### src/rtl/edib_m2_frame_rcv.sv
// EDIB M2 receive deframer: sync-word hunt, MSB-first word assembly, bit-clock loss detection.
// Define EDIB_M2_PARITY_EN to expect one odd-parity bit after every data word.
module edib_m2_frame_rcv #(
  parameter logic [15:0] SYNC_WORD       = 16'hEB90,
  parameter int          WORD_BITS       = 16,
  parameter int          WORDS_PER_FRAME = 8,
  parameter int          BIT_TIMEOUT     = 24
) (
  input  logic                 clk_12m,
  input  logic                 reset,
  input  logic                 clk_m2_rcv,
  input  logic                 m2_din,
  output logic [WORD_BITS-1:0] word_data,
  output logic                 word_valid,
  output logic [7:0]           word_index,
  output logic                 frame_sync,
  output logic                 frame_done,
  output logic [15:0]          frame_cnt,
  output logic                 clk_lost,
  output logic                 parity_err
);

`ifdef EDIB_M2_PARITY_EN
  localparam int FRAME_BITS = WORD_BITS + 1;
`else
  localparam int FRAME_BITS = WORD_BITS;
`endif
  // The shift register holds every bit of a word except the one arriving on the closing tick.
  localparam int SR_BITS = FRAME_BITS - 1;
  localparam int CNT_W   = $clog2(FRAME_BITS + 1);
  localparam int IDLE_W  = $clog2(BIT_TIMEOUT + 1);

  typedef enum logic {HUNT, DATA} state_t;
  state_t state, state_nxt;

  logic [2:0]           clk_sync;
  logic [1:0]           din_sync;
  logic                 bit_tick, bit_val;
  logic [15:0]          sync_sr, sync_nxt;
  logic [SR_BITS-1:0]   word_sr;
  logic [WORD_BITS-1:0] word_nxt;
  logic                 perr_nxt;
  logic [CNT_W-1:0]     bit_cnt;
  logic [7:0]           word_cnt;
  logic [IDLE_W-1:0]    idle_cnt;
  logic                 sync_hit, word_end, last_word, timeout;

  // Bit clock and data share the same two-stage delay; the third clock stage only finds the edge.
  always_ff @(posedge clk_12m or negedge reset) begin
    if (!reset) begin
      clk_sync <= '0;
      din_sync <= '0;
    end else begin
      clk_sync <= {clk_sync[1:0], clk_m2_rcv};
      din_sync <= {din_sync[0], m2_din};
    end
  end

  assign bit_tick  = clk_sync[1] & ~clk_sync[2];
  assign bit_val   = din_sync[1];
  assign sync_nxt  = {sync_sr[14:0], bit_val};
  assign sync_hit  = (state == HUNT) && bit_tick && (sync_nxt == SYNC_WORD);
  assign word_end  = (state == DATA) && bit_tick && (bit_cnt == CNT_W'(FRAME_BITS - 1));
  assign last_word = (word_cnt == 8'(WORDS_PER_FRAME - 1));
  assign timeout   = (state == DATA) && !bit_tick && (idle_cnt == IDLE_W'(BIT_TIMEOUT - 1));

`ifdef EDIB_M2_PARITY_EN
  assign word_nxt = word_sr;
  assign perr_nxt = ~(^word_sr ^ bit_val);
`else
  assign word_nxt = {word_sr, bit_val};
  assign perr_nxt = 1'b0;
`endif

  assign frame_sync = (state == DATA);

  always_ff @(posedge clk_12m or negedge reset) begin
    if (!reset) state <= HUNT;
    else        state <= state_nxt;
  end

  // NOTE: next-state logic assigns a default before the case so no path leaves state_nxt unassigned (no latch).
  always_comb begin
    state_nxt = state;
    case (state)
      HUNT:    if (sync_hit) state_nxt = DATA;
      DATA:    if ((word_end && last_word) || timeout) state_nxt = HUNT;
      default: state_nxt = HUNT;
    endcase
  end

  // NOTE: every register here, including the word shift register, is reset so a mid-frame reset leaves no stale data.
  always_ff @(posedge clk_12m or negedge reset) begin
    if (!reset) begin
      sync_sr    <= ~SYNC_WORD;
      word_sr    <= '0;
      bit_cnt    <= '0;
      word_cnt   <= '0;
      idle_cnt   <= '0;
      word_data  <= '0;
      word_index <= '0;
      word_valid <= 1'b0;
      frame_done <= 1'b0;
      frame_cnt  <= '0;
      clk_lost   <= 1'b0;
      parity_err <= 1'b0;
    end else begin
      // NOTE: non-blocking assignments throughout, so every right-hand side sees pre-edge values.
      word_valid <= 1'b0;
      frame_done <= 1'b0;
      clk_lost   <= 1'b0;
      parity_err <= 1'b0;

      if (bit_tick)                             idle_cnt <= '0;
      else if (idle_cnt != IDLE_W'(BIT_TIMEOUT)) idle_cnt <= idle_cnt + 1'b1;

      if (state == HUNT) begin
        bit_cnt  <= '0;
        word_cnt <= '0;
        if (bit_tick) sync_sr <= sync_nxt;
      end else if (timeout) begin
        clk_lost <= 1'b1;
        sync_sr  <= ~SYNC_WORD;
        bit_cnt  <= '0;
        word_cnt <= '0;
      end else if (bit_tick) begin
        if (bit_cnt < CNT_W'(SR_BITS)) word_sr <= SR_BITS'({word_sr, bit_val});
        if (word_end) begin
          word_data  <= word_nxt;
          word_index <= word_cnt;
          word_valid <= 1'b1;
          parity_err <= perr_nxt;
          bit_cnt    <= '0;
          if (last_word) begin
            frame_done <= 1'b1;
            frame_cnt  <= frame_cnt + 1'b1;
            sync_sr    <= ~SYNC_WORD;
            word_cnt   <= '0;
          end else begin
            word_cnt <= word_cnt + 1'b1;
          end
        end else begin
          bit_cnt <= bit_cnt + 1'b1;
        end
      end
    end
  end

endmodule
### config.mk
export PLATFORM = ihp-sg13g2
export DESIGN_NAME = edib_m2_frame_rcv
export DESIGN_NICKNAME = d
export VERILOG_FILES = /design/src/rtl/edib_m2_frame_rcv.sv
export SDC_FILE = /design/constraint.sdc
export NUM_CORES = 1
export LEC_CHECK = 0
export BUFFER_PORTS_ARGS = -buffer_cell sg13g2_buf_2
export CAP_MARGIN = 20
export CORE_UTILIZATION = 30
export DETAILED_ROUTE_END_ITERATION = 12
export GPL_TIMING_DRIVEN = 0
export SYNTH_ARGS = -nofsm -noshare
export SYNTH_HDL_FRONTEND = slang
export SYNTH_SLANG_ARGS = --single-unit
### constraint.sdc
create_clock -name clk_12m -period 1.7 [get_ports clk_12m]
set_clock_uncertainty 0.05 [all_clocks]
set_input_delay 0 -clock clk_12m [delete_from_list [all_inputs] [get_ports clk_12m]]
set_output_delay 0 -clock clk_12m [all_outputs]
set_load 0.1 [all_outputs]
# Word level (Yosys, flattened, before mapping)
# Cells that the tools add are included.
# word_totals
ff_bits	97
in_bits	4
# classes
n_eq_ne	8
bitwise_logic	4
n_reduce_logical	17
mux	31
add_sub_neg	4
order_cmp	1
# op_table
operator	n
15-bit 2-to-1 mux	6
8-bit 2-to-1 mux	5
5-bit 2-to-1 mux	6
16-bit by 1-bit adder with 16-bit output, second input constant	1
16-bit equality test, second input constant	1
1-bit 2-to-1 mux	13
4-bit AND reduction	3
5-bit by 1-bit adder with 5-bit output, second input constant	2
3-bit by 1-bit != test with 1-bit output, second input constant	3
8-bit by 1-bit adder with 8-bit output, second input constant	1
8-bit by 3-bit equality test with 1-bit output, second input constant	1
1-bit logical AND	7
2-bit nonzero test	3
5-bit by 4-bit equality test with 1-bit output, second input constant	1
5-bit equality test, second input constant	1
5-bit by 4-bit < comparator with 1-bit output, second input constant	1
5-bit != test, second input constant	1
5-bit AND reduction	1
1-bit NOT	3
1-bit case mux with 2 select lines	1
2-bit AND reduction	1
1-bit AND	1
1-bit zero test	1
1-bit logical OR	1

# Depth between registers and ports, before layout
# Gate-level depths: netlist of run 1.
# logic_depth
ltp_word	8
mapped_depth	7
mapped_depth_nobuf	5

# Worst setup path before layout of run 1
# No wires, ideal clock.
# synth_timing
path_type	reg2reg
from	register state, in the netlist frame_sync
to	register frame_cnt[4]
path_stages_with_launch	8
setup_ns	0.138
setup_slack_ns	0.073
arrival_ns	1.440
t_required_ns	1.512
path_cell_list	dfrbpq_1 buf_2 nand3b_1 or3_1 buf_4 buf_4 nor3_1 xor2_1
# synth_between
elab_chain_len	4
# synth_lines
item	line	rtl
start, declared	34	state_t state, state_nxt;
start signal, assigned	79	else state <= state_nxt;
1-bit logical AND (2 in a row)	65	assign timeout = (state == DATA) && !bit_tick && (idle_cnt == IDLE_W'(BIT_TIMEOUT - 1));
1-bit NOT (no line)	--	
5-bit AND reduction (no line) (*)	--	
end signal, assigned	136	frame_cnt <= frame_cnt + 1'b1;
end, declared	18	output logic [15:0] frame_cnt,
# Every way passes the cells marked *; elsewhere a longest branch is shown, timed or not.
# A chain may end at the register's enable or synchronous reset.

# Worst setup path in the final report of run 1
# layout_timing
from	register state, in the netlist frame_sync
to	register sync_sr[11]
# layout_between
elab_chain_len	4
# layout_lines
item	line	rtl
1-bit logical AND, on equally long branches (2 in a row)	63, 65	
3-bit by 1-bit != test with 1-bit output (no line) (tied with other cells)	--	
4-bit AND reduction (no line) or 15-bit 2-to-1 mux (tied branches)	--	
end signal, assigned	95	sync_sr <= ~SYNC_WORD;
end signal, assigned	120	if (bit_tick) sync_sr <= sync_nxt;
end signal, assigned	123	sync_sr <= ~SYNC_WORD;
end, declared	39	logic [15:0] sync_sr, sync_nxt;
# Several ways; a longest one is shown, not always the timed one.

==> results of run 1 <==
-- power by group through the flow --
stage / clock network (uW) / registers (uW) / logic [uW]
finish: 2130 / 3130 / 137
global route: 2260 / 3140 / 151
CTS: 2160 / 3130 / 138
detailed placement: 0 / 3160 / 133
global placement: 0 / 3160 / 113
floorplan: 0 / 3150 / 72.7
-- cell usage in the layout, fill, tap and decap left out, drive strengths merged, types with 3 or more instances in the layout --
master	netlist	routed
a21oi	9	9
a22oi	16	16
and2	4	4
buf	20	123
dfrbpq	97	97
inv	15	30
mux2	49	49
nand2	12	12
nand3	24	24
nand3b	3	3
nand4	17	17
nor2	15	15
nor2b	5	5
nor3	10	10
nor4	7	7
o21ai	28	28
or3	4	4
or4	3	3
xnor2	10	10
xor2	14	14
-- per-layer routing --
layer / vias up / share of wire, % / global-route usage (%)
Metal1: 1629 / - / -
Metal2: 1460 / 55 / 12.4
Metal3: 43 / 44 / 7.87
Metal4: 0 / 1.0 / 0
Metal5: - / 0 / 0
-- what timing repair did --
item,in CTS,in global routing
hold buffers,2,0
resized for setup,8,4
setup buffers,2,0
cloned,0,0
pin swaps,2,1
endpoints found under the hold margin,2,0
endpoints found under the setup margin,51,20
-- final cells by class --
cell class	count	area (um2)	area share (%)
plain buffers	20	198	2.09
clock buffers	17	749	7.92
clock inverters	15	81.6	0.863
inverters	15	87.1	0.920
multi-input cells	236	2810	29.7
flip-flops and latches	97	4750	50.2
tie cells	1	7.26	0.0767
repair buffers	88	777	8.21
-- final timing paths --
path | start | end | depth (start not counted)
max | frame_sync$_DFF_PN0_ | sync_sr[11]$_DFFE_PN0P_ | 11
min | m2_din | din_sync[0]$_DFF_PN0_ | 2
max reg2reg | frame_sync$_DFF_PN0_ | sync_sr[11]$_DFFE_PN0P_ | 11
min reg2reg | clk_sync[0]$_DFF_PN0_ | clk_sync[1]$_DFF_PN0_ | 0
max in group asynchronous | reset | word_data[7]$_DFFE_PN0P_ | 5
min in group asynchronous | reset | word_sr[3]$_DFFE_PN0P_ | 3
-- stage by stage --
| step | total power [uW] | instances | instance area [um2] | util (%) | TNS [ps] |
|---|---|---|---|---|---|
| floorplan | 3230 | 369 | 7850 | - | 0 |
| global route | 5550 | 489 | 9460 | 37.0 | 0 |
| global placement | 3280 | 416 | 8280 | 32.3 | 0 |
| finish | 5400 | 489 | 9460 | 37.0 | 0 |
| CTS | 5430 | 489 | 9440 | 36.9 | 0 |
| detailed placement | 3290 | 453 | 8550 | 33.4 | -8910 |
-- registers in the layout, indices dropped and copies added (netlist names) --
signal	count
bit_cnt	5
clk_lost	1
clk_sync	3
din_sync	2
frame_cnt	16
frame_done	1
frame_sync	1
idle_cnt	5
sync_sr	15
word_cnt	8
word_data	16
word_index	8
word_sr	15
word_valid	1
-- logic make-up (layout without fill, tap and decap cells) --
kind of cell	count (synthesis)	in the layout
flops	97	97
other cells	1	1
compound gates	53	53
buf+inv	35	155
mux	49	49
simple gates	110	110
xor+xnor	24	24
==> implementation parameters, run 1 <==
Parameter                              Value

Outcome
  Status ... complete, but fails checks
  Violated checks ... fanout limit

Critical path
  Ordered cell list for the critical path ... buf_2, buf_2, nand3b_1, or3_1, buf_4, buf_4, nor2_2, buf_8, buf_8, buf_2, o21ai_1
  Maximum fanout along the worst path ... 8
  Slowest stage cell, crit path ... dfrbpq_1
  Kind of capture point of the worst setup path ... flip-flop
  Family with the most delay on the worst path ... buffers and inverters
  Data arrival at the endpoint of the critical path ... 1690 ps
  Crit path launch type ... flip-flop
  Data required time of the critical path ... 1810 ps
  Slowest Stage Delay on Critical Path ... 180 ps
  Class of the most critical setup path ... reg -> reg
  Buffering stage count on the worst path with inverters included ... 7
  Internal reg-to-reg setup slack ... 120 ps
  Most Frequent Cell on Critical Path ... buf_2

Clock tree
  Root buffer cell ... buf_8
  Number of sinks on the clock net ... 97
  TritonCTS clock tree ... done
  Number of buffers inserted during clock tree synthesis ... 17
  Number of levels in the clock H-tree ... 4
  Number of buffers on the longest clock path ... 2
  Clock insertion delay at the later pin of the skew report ... 300 ps
  Clock-pin slew of the registers on the worst-case setup and hold paths ... 30 ps

Drt
  Number of optimization iterations in the first detailed-route pass ... 4
  Total routed wirelength ... 13.8 mm
  Drt first-iter violations ... 202
  Vias per Instance ... 6.40
  Overall via count from detail_route ... 3,132
  Routed WL per cell ... 28.3 um
  WL Metal2 ... 7.55 mm
  Detail Route Metal4 WL ... 144 um
  Post-route DRC ... 0
  Metal3 Routed Length ... 6.13 mm
  Antenna-violating nets left ... 0

Global routing
  First-pass GRT wire length ... 22.3 mm
  Sum of overflow across all layers after global routing ... 0
  Pin count of the biggest net entering global routing ... 17
  Number of antenna violations at the first check in global routing ... 0
  Via count of the first global-routing pass ... 3,347
  Gr usage total ... 4.95%

STA
  Number of max-fanout violations in the final report ... 1
  Slew at the pin with the worst max-slew slack ... 336 ps
  Fin Hold WS ... 121 ps
  Final critical path time including I/O delays and setup ... 1580 ps
  Worst slew slack as a fraction of its limit ... 86.6%
  Setup violation total in the final timing report ... 0
  RSZ-0062 raised after global routing ... false
  Fin crit share ... 92.8%
  Final-report max-slew violation count ... 0
  Fin worst setup slack ... 123 ps
  Timing-limited maximum frequency ... 0.634 GHz
  Hold Fails Final Rpt ... 0

Synthesis
  Yosys warnings ... 1
  Top cells by count, synth ... 97 x dfrbpq_1, 49 x mux2_1, 28 x o21ai_1
  Register bit count reported by yosys ... 97
  Most frequently used flop master after synthesis ... dfrbpq_1
  Synthesized cell area ... 7850 um2
  Post-synthesis compound-gate area fraction ... 6.49%
  Cells after synthesis ... 369
  Share of the yosys chip area belonging to registers ... 60.5%
  Fraction of the mapped netlist area in simple logic gates ... 13.5%
  Area share of the largest cell type after synthesis ... 60.5%
  Post-synth top area cell ... dfrbpq_1
  Post-Synthesis Net Count ... 373
  Portion of netlist area occupied by mux cells ... 11.3%
  Mapped Avg Cell Area ... 21.3 um2
  Synthesized-area fraction occupied by xor and xnor cells ... 4.44%
  Main combinational cell family by area after synthesis ... simple AND/OR/NAND/NOR gates
  Number of unique standard cell types used by synthesis ... 31
  Cell types with the largest area share after synthesis ... dfrbpq_1 61%, mux2_1 11%, o21ai_1 3.2%, nand3_1 2.8%, xor2_1 2.6%
  Leading cell type by number of instances after synthesis ... dfrbpq_1

Die
  Horiz. Die Dim ... 197 um
  Initial core utilization ... 30.7%
  Core area ... 25,600 um2
  Taps Inserted ... 0
  Die Outline Area ... 38,700 um2
  Number of ports placed on the die boundary ... 49
  Height of the chip ... 197 um
  Number of rows in the core area ... 42

Finish
  Fraction of layout instances using a drive strength above 1 ... 16.8%
  Fill cells ... 1,585
  Number of nets at the end of the flow ... 480
  Synthesis-to-layout area growth ... 20.5%
  Count of antenna diodes in the layout ... 0

Placement
  Worst slack at placement ... -385 ps
  Count of buffers inserted at the top-level ports ... 47
  Post-DP HPWL ... 10.3 mm
  Global placement routability congestion ... 0.464

Power and ir drop
  Logic gate share of total power ... 2.5%
  Power density relative to cell area ... 570 nW/um2
  Cell internal pwr ... 4590 uW
  Switching component of the power ... 803 uW
  Peak VDD IR ... 0.00854 V
  Sw frac ... 14.9%
  Flop pwr share ... 58.1%
  Leak pwr ... 1.07 uW
  Fraction of power consumed by the clock network ... 39.4%

Flow run
  Max-capacitance violation count ... 0

Hold path
  Min-delay worst type ... in -> reg
(Power assumes the default switching activity.)
==> inputs of run 2 (changes only) <==
CORE_MARGIN = 20   (was unset)
==> implementation parameters, run 2 (synthesized netlist as in run 1, its figures left out) <==
Parameter                              Value

Outcome
  Status ... complete, but fails checks
  Violated checks ... fanout limit

Power and ir drop
  Flop pwr share ... 58.0% (about the same)
  Fraction of power consumed by the clock network ... 39.6% (+0.2 points)
  Total power ... 5410 uW (+0.21%)
  Leak pwr ... 1.07 uW (+0.51%)
  Sw frac ... 15.1% (+0.18 points)
  Peak VDD IR ... 0.00797 V (-6.7%)
  Switching component of the power ... 815 uW (+1.4%)
  Cell internal pwr ... 4590 uW (about the same)
  Power density relative to cell area ... 569 nW/um2 (-0.29%)
  Logic gate share of total power ... 2.4% (about the same)

Critical path
  Kind of capture point of the worst setup path ... flip-flop
  Data arrival at the endpoint of the critical path ... 1700 ps (about the same)
  Most Frequent Cell on Critical Path ... buf_2
  Terminus of the critical flop-to-flop path ... word_sr[10]$_DFFE_PN0P_
  Number of cell instances on the worst register-to-register path ... 10 (-1)
  Critical path capture point ... word_sr[10]$_DFFE_PN0P_
  Startpoint of the most critical register-to-register path ... frame_sync$_DFF_PN0_
  Data required time of the critical path ... 1830 ps (+20 ps)
  Slowest Stage Delay on Critical Path ... 190 ps (about the same)
  Crit path from ... frame_sync$_DFF_PN0_
  Ordered cell list for the critical path ... buf_2, buf_4, nand3b_1, buf_2, nor2_1, and2_1, buf_2, buf_2, buf_2, mux2_1
  Slowest stage cell, crit path ... dfrbpq_1
  Internal reg-to-reg setup slack ... 130 ps (about the same)
  Crit path launch type ... flip-flop
  Maximum fanout along the worst path ... 8 (unchanged)
  Class of the most critical setup path ... reg -> reg

Die
  Height of the chip ... 202 um (+2.5%)
  Initial core utilization ... 30.7% (unchanged)
  Number of ports placed on the die boundary ... 49 (unchanged)
  Core area ... 25,600 um2 (unchanged)
  Die Outline Area ... 40,700 um2 (+5.1%)
  Horiz. Die Dim ... 202 um (+2.5%)
  Number of rows in the core area ... 42 (unchanged)
  Taps Inserted ... 0 (unchanged)

Drt
  Metal3 Routed Length ... 6.30 mm (+2.9%)
  Overall via count from detail_route ... 3,130 (-0.064%)
  Post-route DRC ... 0 (unchanged)
  Number of optimization iterations in the first detailed-route pass ... 4 (unchanged)
  Detail Route Metal4 WL ... 154 um (+6.9%)
  Drt first-iter violations ... 143 (-29%)
  Vias per Instance ... 6.40 (about the same)
  Total routed wirelength ... 13.9 mm (+0.69%)
  WL Metal2 ... 7.46 mm (-1.2%)
  Routed WL per cell ... 28.5 um (+0.69%)
  Antenna-violating nets left ... 0 (unchanged)

Finish
  Count of antenna diodes in the layout ... 0 (unchanged)
  Number of nets at the end of the flow ... 480 (unchanged)
  Most frequent standard cell in the layout excluding fill and tap cells ... dfrbpq_1
  Post-route design area ... 9510 um2 (+0.50%)
  Synthesis-to-layout area growth ... 21.1%
  Most frequent cells in the layout ... 97 x dfrbpq_1, 54 x buf_2, 49 x mux2_1
  Sequential standard cell area ... 4750 um2 (unchanged)
  Registers with the highest flip-flop counts ... frame_cnt: 16 flops, word_data: 16 flops
  Fill cells ... 1,549 (-2.3%)
  Fraction of layout instances using a drive strength above 1 ... 17.8% (+1.0 points)
  Area of the multi-input gates ... 2850 um2 (+1.3%)

Placement
  Count of buffers inserted at the top-level ports ... 47 (unchanged)
  Area after DPL ... 8550 um2 (unchanged)
  Post-DP HPWL ... 10.3 mm (-0.56%)
  Global placement routability congestion ... 0.499 (+7.6%)

STA
  Final critical path time including I/O delays and setup ... 1570 ps (-7.25 ps)
  Setup violation total in the final timing report ... 0 (unchanged)
  Final-report max-slew violation count ... 0 (unchanged)
  Timing-limited maximum frequency ... 0.637 GHz (+0.46%)
  Number of max-fanout violations in the final report ... 1 (unchanged)
  Worst slew slack as a fraction of its limit ... 86.7% (about the same)
  Slew at the pin with the worst max-slew slack ... 334 ps (-1.94 ps)
  RSZ-0062 raised after global routing ... false
  Hold Fails Final Rpt ... 0 (unchanged)
  Setup_tns ... 0 ps (unchanged)
  Fin crit share ... 92.3% (-0.43 points)

Clock tree
  Root buffer cell ... buf_8
  Number of buffers on the longest clock path ... 2 (unchanged)
  Number of levels in the clock H-tree ... 4 (unchanged)
  Clock-pin slew of the registers on the worst-case setup and hold paths ... 30 ps (about the same)
  Number of buffers inserted during clock tree synthesis ... 17 (unchanged)
  Number of sinks on the clock net ... 97 (unchanged)
  Clock insertion delay at the later pin of the skew report ... 300 ps (about the same)
  TritonCTS clock tree ... done

Global routing
  Pin count of the biggest net entering global routing ... 17 (unchanged)
  First-pass GRT wire length ... 22.4 mm (+0.32%)
  Via count of the first global-routing pass ... 3,376 (+0.87%)
  Number of antenna violations at the first check in global routing ... 0 (unchanged)
  Gr usage total ... 4.70% (-0.26 points)
  Sum of overflow across all layers after global routing ... 0 (unchanged)

Hold path
  Min-delay worst type ... in -> reg

Flow run
  Max-capacitance violation count ... 0 (unchanged)
## run 2: cell count changes in the layout (fill, tap and decap cells not counted)
| cell | previous run | this run |
|---|---|---|
| nor3_2 | 0 | 5 |
| buf_4 | 3 | 5 |
| nor3_1 | 10 | 5 |
| buf_2 | 56 | 54 |
## run 2: per-layer routing
layer	GRT usage (%)	share of wire, %
Metal5	0	0
Metal4	0	1.1
Metal3	7.47	45
Metal2	11.8	54
## run 2: worst min-delay path by stage
stage	from	endpoint	slack, ps	cells past startpoint
finish	m2_din	din_sync[0]$_DFF_PN0_	120	2
global route	m2_din	din_sync[0]$_DFF_PN0_	110	2
CTS	clk_m2_rcv	clk_sync[0]$_DFF_PN0_	110	2
detailed placement	clk_m2_rcv	clk_sync[0]$_DFF_PN0_	40	1
global placement	m2_din	din_sync[0]$_DFF_PN0_	40	1
floorplan	clk_m2_rcv	clk_sync[0]$_DFF_PN0_	-20	0
## run 2: layout make-up
type / count / share of cell area [%]
repair buffers: 88 / 8.28
tie cells: 1 / 0.0763
clock buffers: 17 / 7.88
plain buffers: 20 / 2.08
inverters: 15 / 0.916
multi-input cells: 236 / 29.9
flip-flops and latches: 97 / 50.0
clock inverters: 15 / 0.859
## run 2: per-stage QoR
step	worst slack [ps]	std cells	hold slack, ps	utilization, %
finish	130	489	123	37.1
CTS	22.2	489	108	36.9
detailed placement	-385	453	42.6	33.4
global placement	172	416	42.7	32.3
floorplan	72.6	369	-17.8	-
global route	17.5	489	107	37.1
## run 2: power by group through the flow
stage	registers [uW]	logic, uW	clock network (uW)
2_1_floorplan	3150	72.7	0
3_3_place_gp	3160	113	0
3_5_place_dp	3160	129	0
4_1_cts	3130	134	2170
5_1_grt	3140	148	2270
6_report	3130	132	2140
## run 2: critical path, delay by kind of cell, from the launching register on
family / cells / cell delay (ps)
flops: 1 / 190
mux: 1 / 190
buf+inv: 6 / 720
simple gates: 3 / 300
## run 2: timing repair
action | in CTS | in global routing
hold buffers | 2 | 0
setup buffers | 2 | 0
endpoints found under the setup margin | 55 | 25
gates resized for setup | 8 | 11
hold endpoints to repair | 2 | 0
pin swaps | 2 | 1
==> inputs of run 3 (changes only) <==
RECOVER_POWER = 100   (was unset)
==> implementation parameters, run 3 (synthesized netlist as in run 1, its figures left out) <==
Parameter                              Value

Power and ir drop
  Logic gate share of total power ... 2.4% (about the same)
  Sw frac ... 15.1% (about the same)
  Fraction of power consumed by the clock network ... 39.6% (about the same)
  Cell internal pwr ... 4590 uW (about the same)
  Flop pwr share ... 58.0% (about the same)
  Power density relative to cell area ... 577 nW/um2 (+1.4%)
  Switching component of the power ... 815 uW (about the same)
  Total power ... 5410 uW (about the same)
  Leak pwr ... 1.07 uW (+0.11%)
  Peak VDD IR ... 0.00797 V (about the same)

Drt
  Total routed wirelength ... 13.9 mm (+0.19%)
  Vias per Instance ... 6.40 (unchanged)
  Antenna-violating nets left ... 0 (unchanged)
  Post-route DRC ... 0 (unchanged)
  Drt first-iter violations ... 131 (-8.4%)
  Routed WL per cell ... 28.5 um (+0.19%)
  Overall via count from detail_route ... 3,130 (unchanged)
  Number of optimization iterations in the first detailed-route pass ... 4 (unchanged)

Global routing
  Routing usage on Metal4 ... 0% (unchanged)
  Gr usage total ... 4.70% (unchanged)
  First-pass GRT wire length ... 22.4 mm (unchanged)
  Metal2 Use GR ... 11.8% (unchanged)
  Layer with the highest usage after global routing ... Metal2
  Sum of overflow across all layers after global routing ... 0 (unchanged)
  Number of antenna violations at the first check in global routing ... 0 (unchanged)
  Pin count of the biggest net entering global routing ... 17 (unchanged)
  Via count of the first global-routing pass ... 3,376 (unchanged)
  Routing usage on Metal3 ... 7.47% (unchanged)

Clock tree
  Number of levels in the clock H-tree ... 4 (unchanged)
  Clock-pin slew of the registers on the worst-case setup and hold paths ... 30 ps (about the same)
  Number of sinks on the clock net ... 97 (unchanged)
  Number of buffers inserted during clock tree synthesis ... 17 (unchanged)
  Root buffer cell ... buf_8
  Number of buffers on the longest clock path ... 2 (unchanged)
  TritonCTS clock tree ... done
  Clock insertion delay at the later pin of the skew report ... 290 ps (about the same)

Critical path
  Most Frequent Cell on Critical Path ... buf_4
  Maximum fanout along the worst path ... 8 (unchanged)
  Buffering stage count on the worst path with inverters included ... 7 (+1)
  Family with the most delay on the worst path ... buffers and inverters
  Crit path launch type ... flip-flop
  Class of the most critical setup path ... reg -> reg
  Data required time of the critical path ... 1830 ps (about the same)
  Kind of capture point of the worst setup path ... flip-flop
  Slowest stage cell, crit path ... mux2_1
  Slowest Stage Delay on Critical Path ... 190 ps (about the same)
  Ordered cell list for the critical path ... buf_2, buf_4, nand3b_1, or3_1, buf_4, buf_4, inv_4, buf_1, buf_2, mux2_1
  Data arrival at the endpoint of the critical path ... 1700 ps (about the same)

Die
  Taps Inserted ... 0 (unchanged)
  Initial core utilization ... 30.7% (unchanged)
  Horiz. Die Dim ... 202 um (unchanged)
  Number of ports placed on the die boundary ... 49 (unchanged)
  Core area ... 25,600 um2 (unchanged)
  Die Outline Area ... 40,700 um2 (unchanged)
  Height of the chip ... 202 um (unchanged)
  Number of rows in the core area ... 42 (unchanged)

Finish
  Registers with the highest flip-flop counts ... frame_cnt: 16 flops, word_data: 16 flops
  Fraction of layout instances using a drive strength above 1 ... 7.36% (-10 points)
  Count of antenna diodes in the layout ... 0 (unchanged)
  Post-route design area ... 9380 um2 (-1.4%)
  Most frequent standard cell in the layout excluding fill and tap cells ... dfrbpq_1
  Most frequent cells in the layout ... 97 x dfrbpq_1, 91 x buf_1, 49 x mux2_1
  Number of nets at the end of the flow ... 480 (unchanged)
  Synthesis-to-layout area growth ... 19.4%

Placement
  Worst slack at placement ... -385 ps (unchanged)
  Post-DP HPWL ... 10.3 mm (unchanged)
  Global placement routability congestion ... 0.499 (unchanged)
  Count of buffers inserted at the top-level ports ... 47 (unchanged)
  Area after DPL ... 8550 um2 (unchanged)

STA
  Number of max-fanout violations in the final report ... 1 (unchanged)
  Final-report max-slew violation count ... 0 (unchanged)
  Final critical path time including I/O delays and setup ... 1570 ps (+0.636 ps)
  Fin crit share ... 92.4% (about the same)
  Setup violation total in the final timing report ... 0 (unchanged)
  Slew at the pin with the worst max-slew slack ... 456 ps (+122 ps)
  Hold Fails Final Rpt ... 0 (unchanged)
  Timing-limited maximum frequency ... 0.637 GHz (about the same)
  RSZ-0062 raised after global routing ... false
  Fin worst setup slack ... 130 ps (-0.636 ps)
  Worst slew slack as a fraction of its limit ... 81.8% (-4.9 points)
  Setup_tns ... 0 ps (unchanged)

Outcome
  Status ... complete, but fails checks
  Violated checks ... fanout limit

Flow run
  Max-capacitance violation count ... 0 (unchanged)

Hold path
  Min-delay worst type ... in -> reg
-- run 3: final timing paths --
kind | slack (ps) | from | end | cells after the start
setup / recovery | 130 | frame_sync$_DFF_PN0_ | word_data[8]$_DFFE_PN0P_ | 10
hold / removal | 120 | m2_din | din_sync[0]$_DFF_PN0_ | 2
setup reg to reg | 130 | frame_sync$_DFF_PN0_ | word_data[8]$_DFFE_PN0P_ | 10
hold reg to reg | 140 | clk_sync[0]$_DFF_PN0_ | clk_sync[1]$_DFF_PN0_ | 0
max in group asynchronous | 1010 | reset | frame_cnt[15]$_DFFE_PN0P_ | 5
min in group asynchronous | 140 | reset | idle_cnt[1]$_DFFE_PN0P_ | 3
-- run 3: final cells by class --
cell class / instances / area [um2]
plain buffers: 20 / 174
clock buffers: 17 / 749
clock inverters: 15 / 81.6
fillers: 1573 / 16200
inverters: 15 / 87.1
multi-input cells: 236 / 2820
flip-flops and latches: 97 / 4750
tie cells: 1 / 7.26
repair buffers: 88 / 706
-- run 3: repair_timing --
action	CTS	global route
resized for setup	8	11
setup buffers	2	0
hold buffers	2	0
endpoints found under the setup margin	55	25
pin swaps	2	1
hold endpoints to repair	2	0
-- run 3: metrics by stage --
step / instances / util, % / hold WS (ps)
after floorplan: 369 / - / -17.8
after global placement: 416 / 32.3 / 42.7
after detailed placement: 453 / 33.4 / 42.6
after CTS: 489 / 36.9 / 108
after global routing: 489 / 36.6 / 107
final: 489 / 36.6 / 123
-- run 3: power groups by stage --
stage	sequential [uW]	clock [uW]	combinational, uW
2_1_floorplan	3150	0	72.7
3_3_place_gp	3160	0	113
3_5_place_dp	3160	0	129
4_1_cts	3130	2170	134
5_1_grt	3140	2270	148
6_report	3130	2140	132
-- run 3: metal layers --
metal   routed length [um]  up-vias
Metal2                7560     1475
Metal5                  15        -
Metal3                6280       25
Metal1                   -     1628
Metal4                  94        2
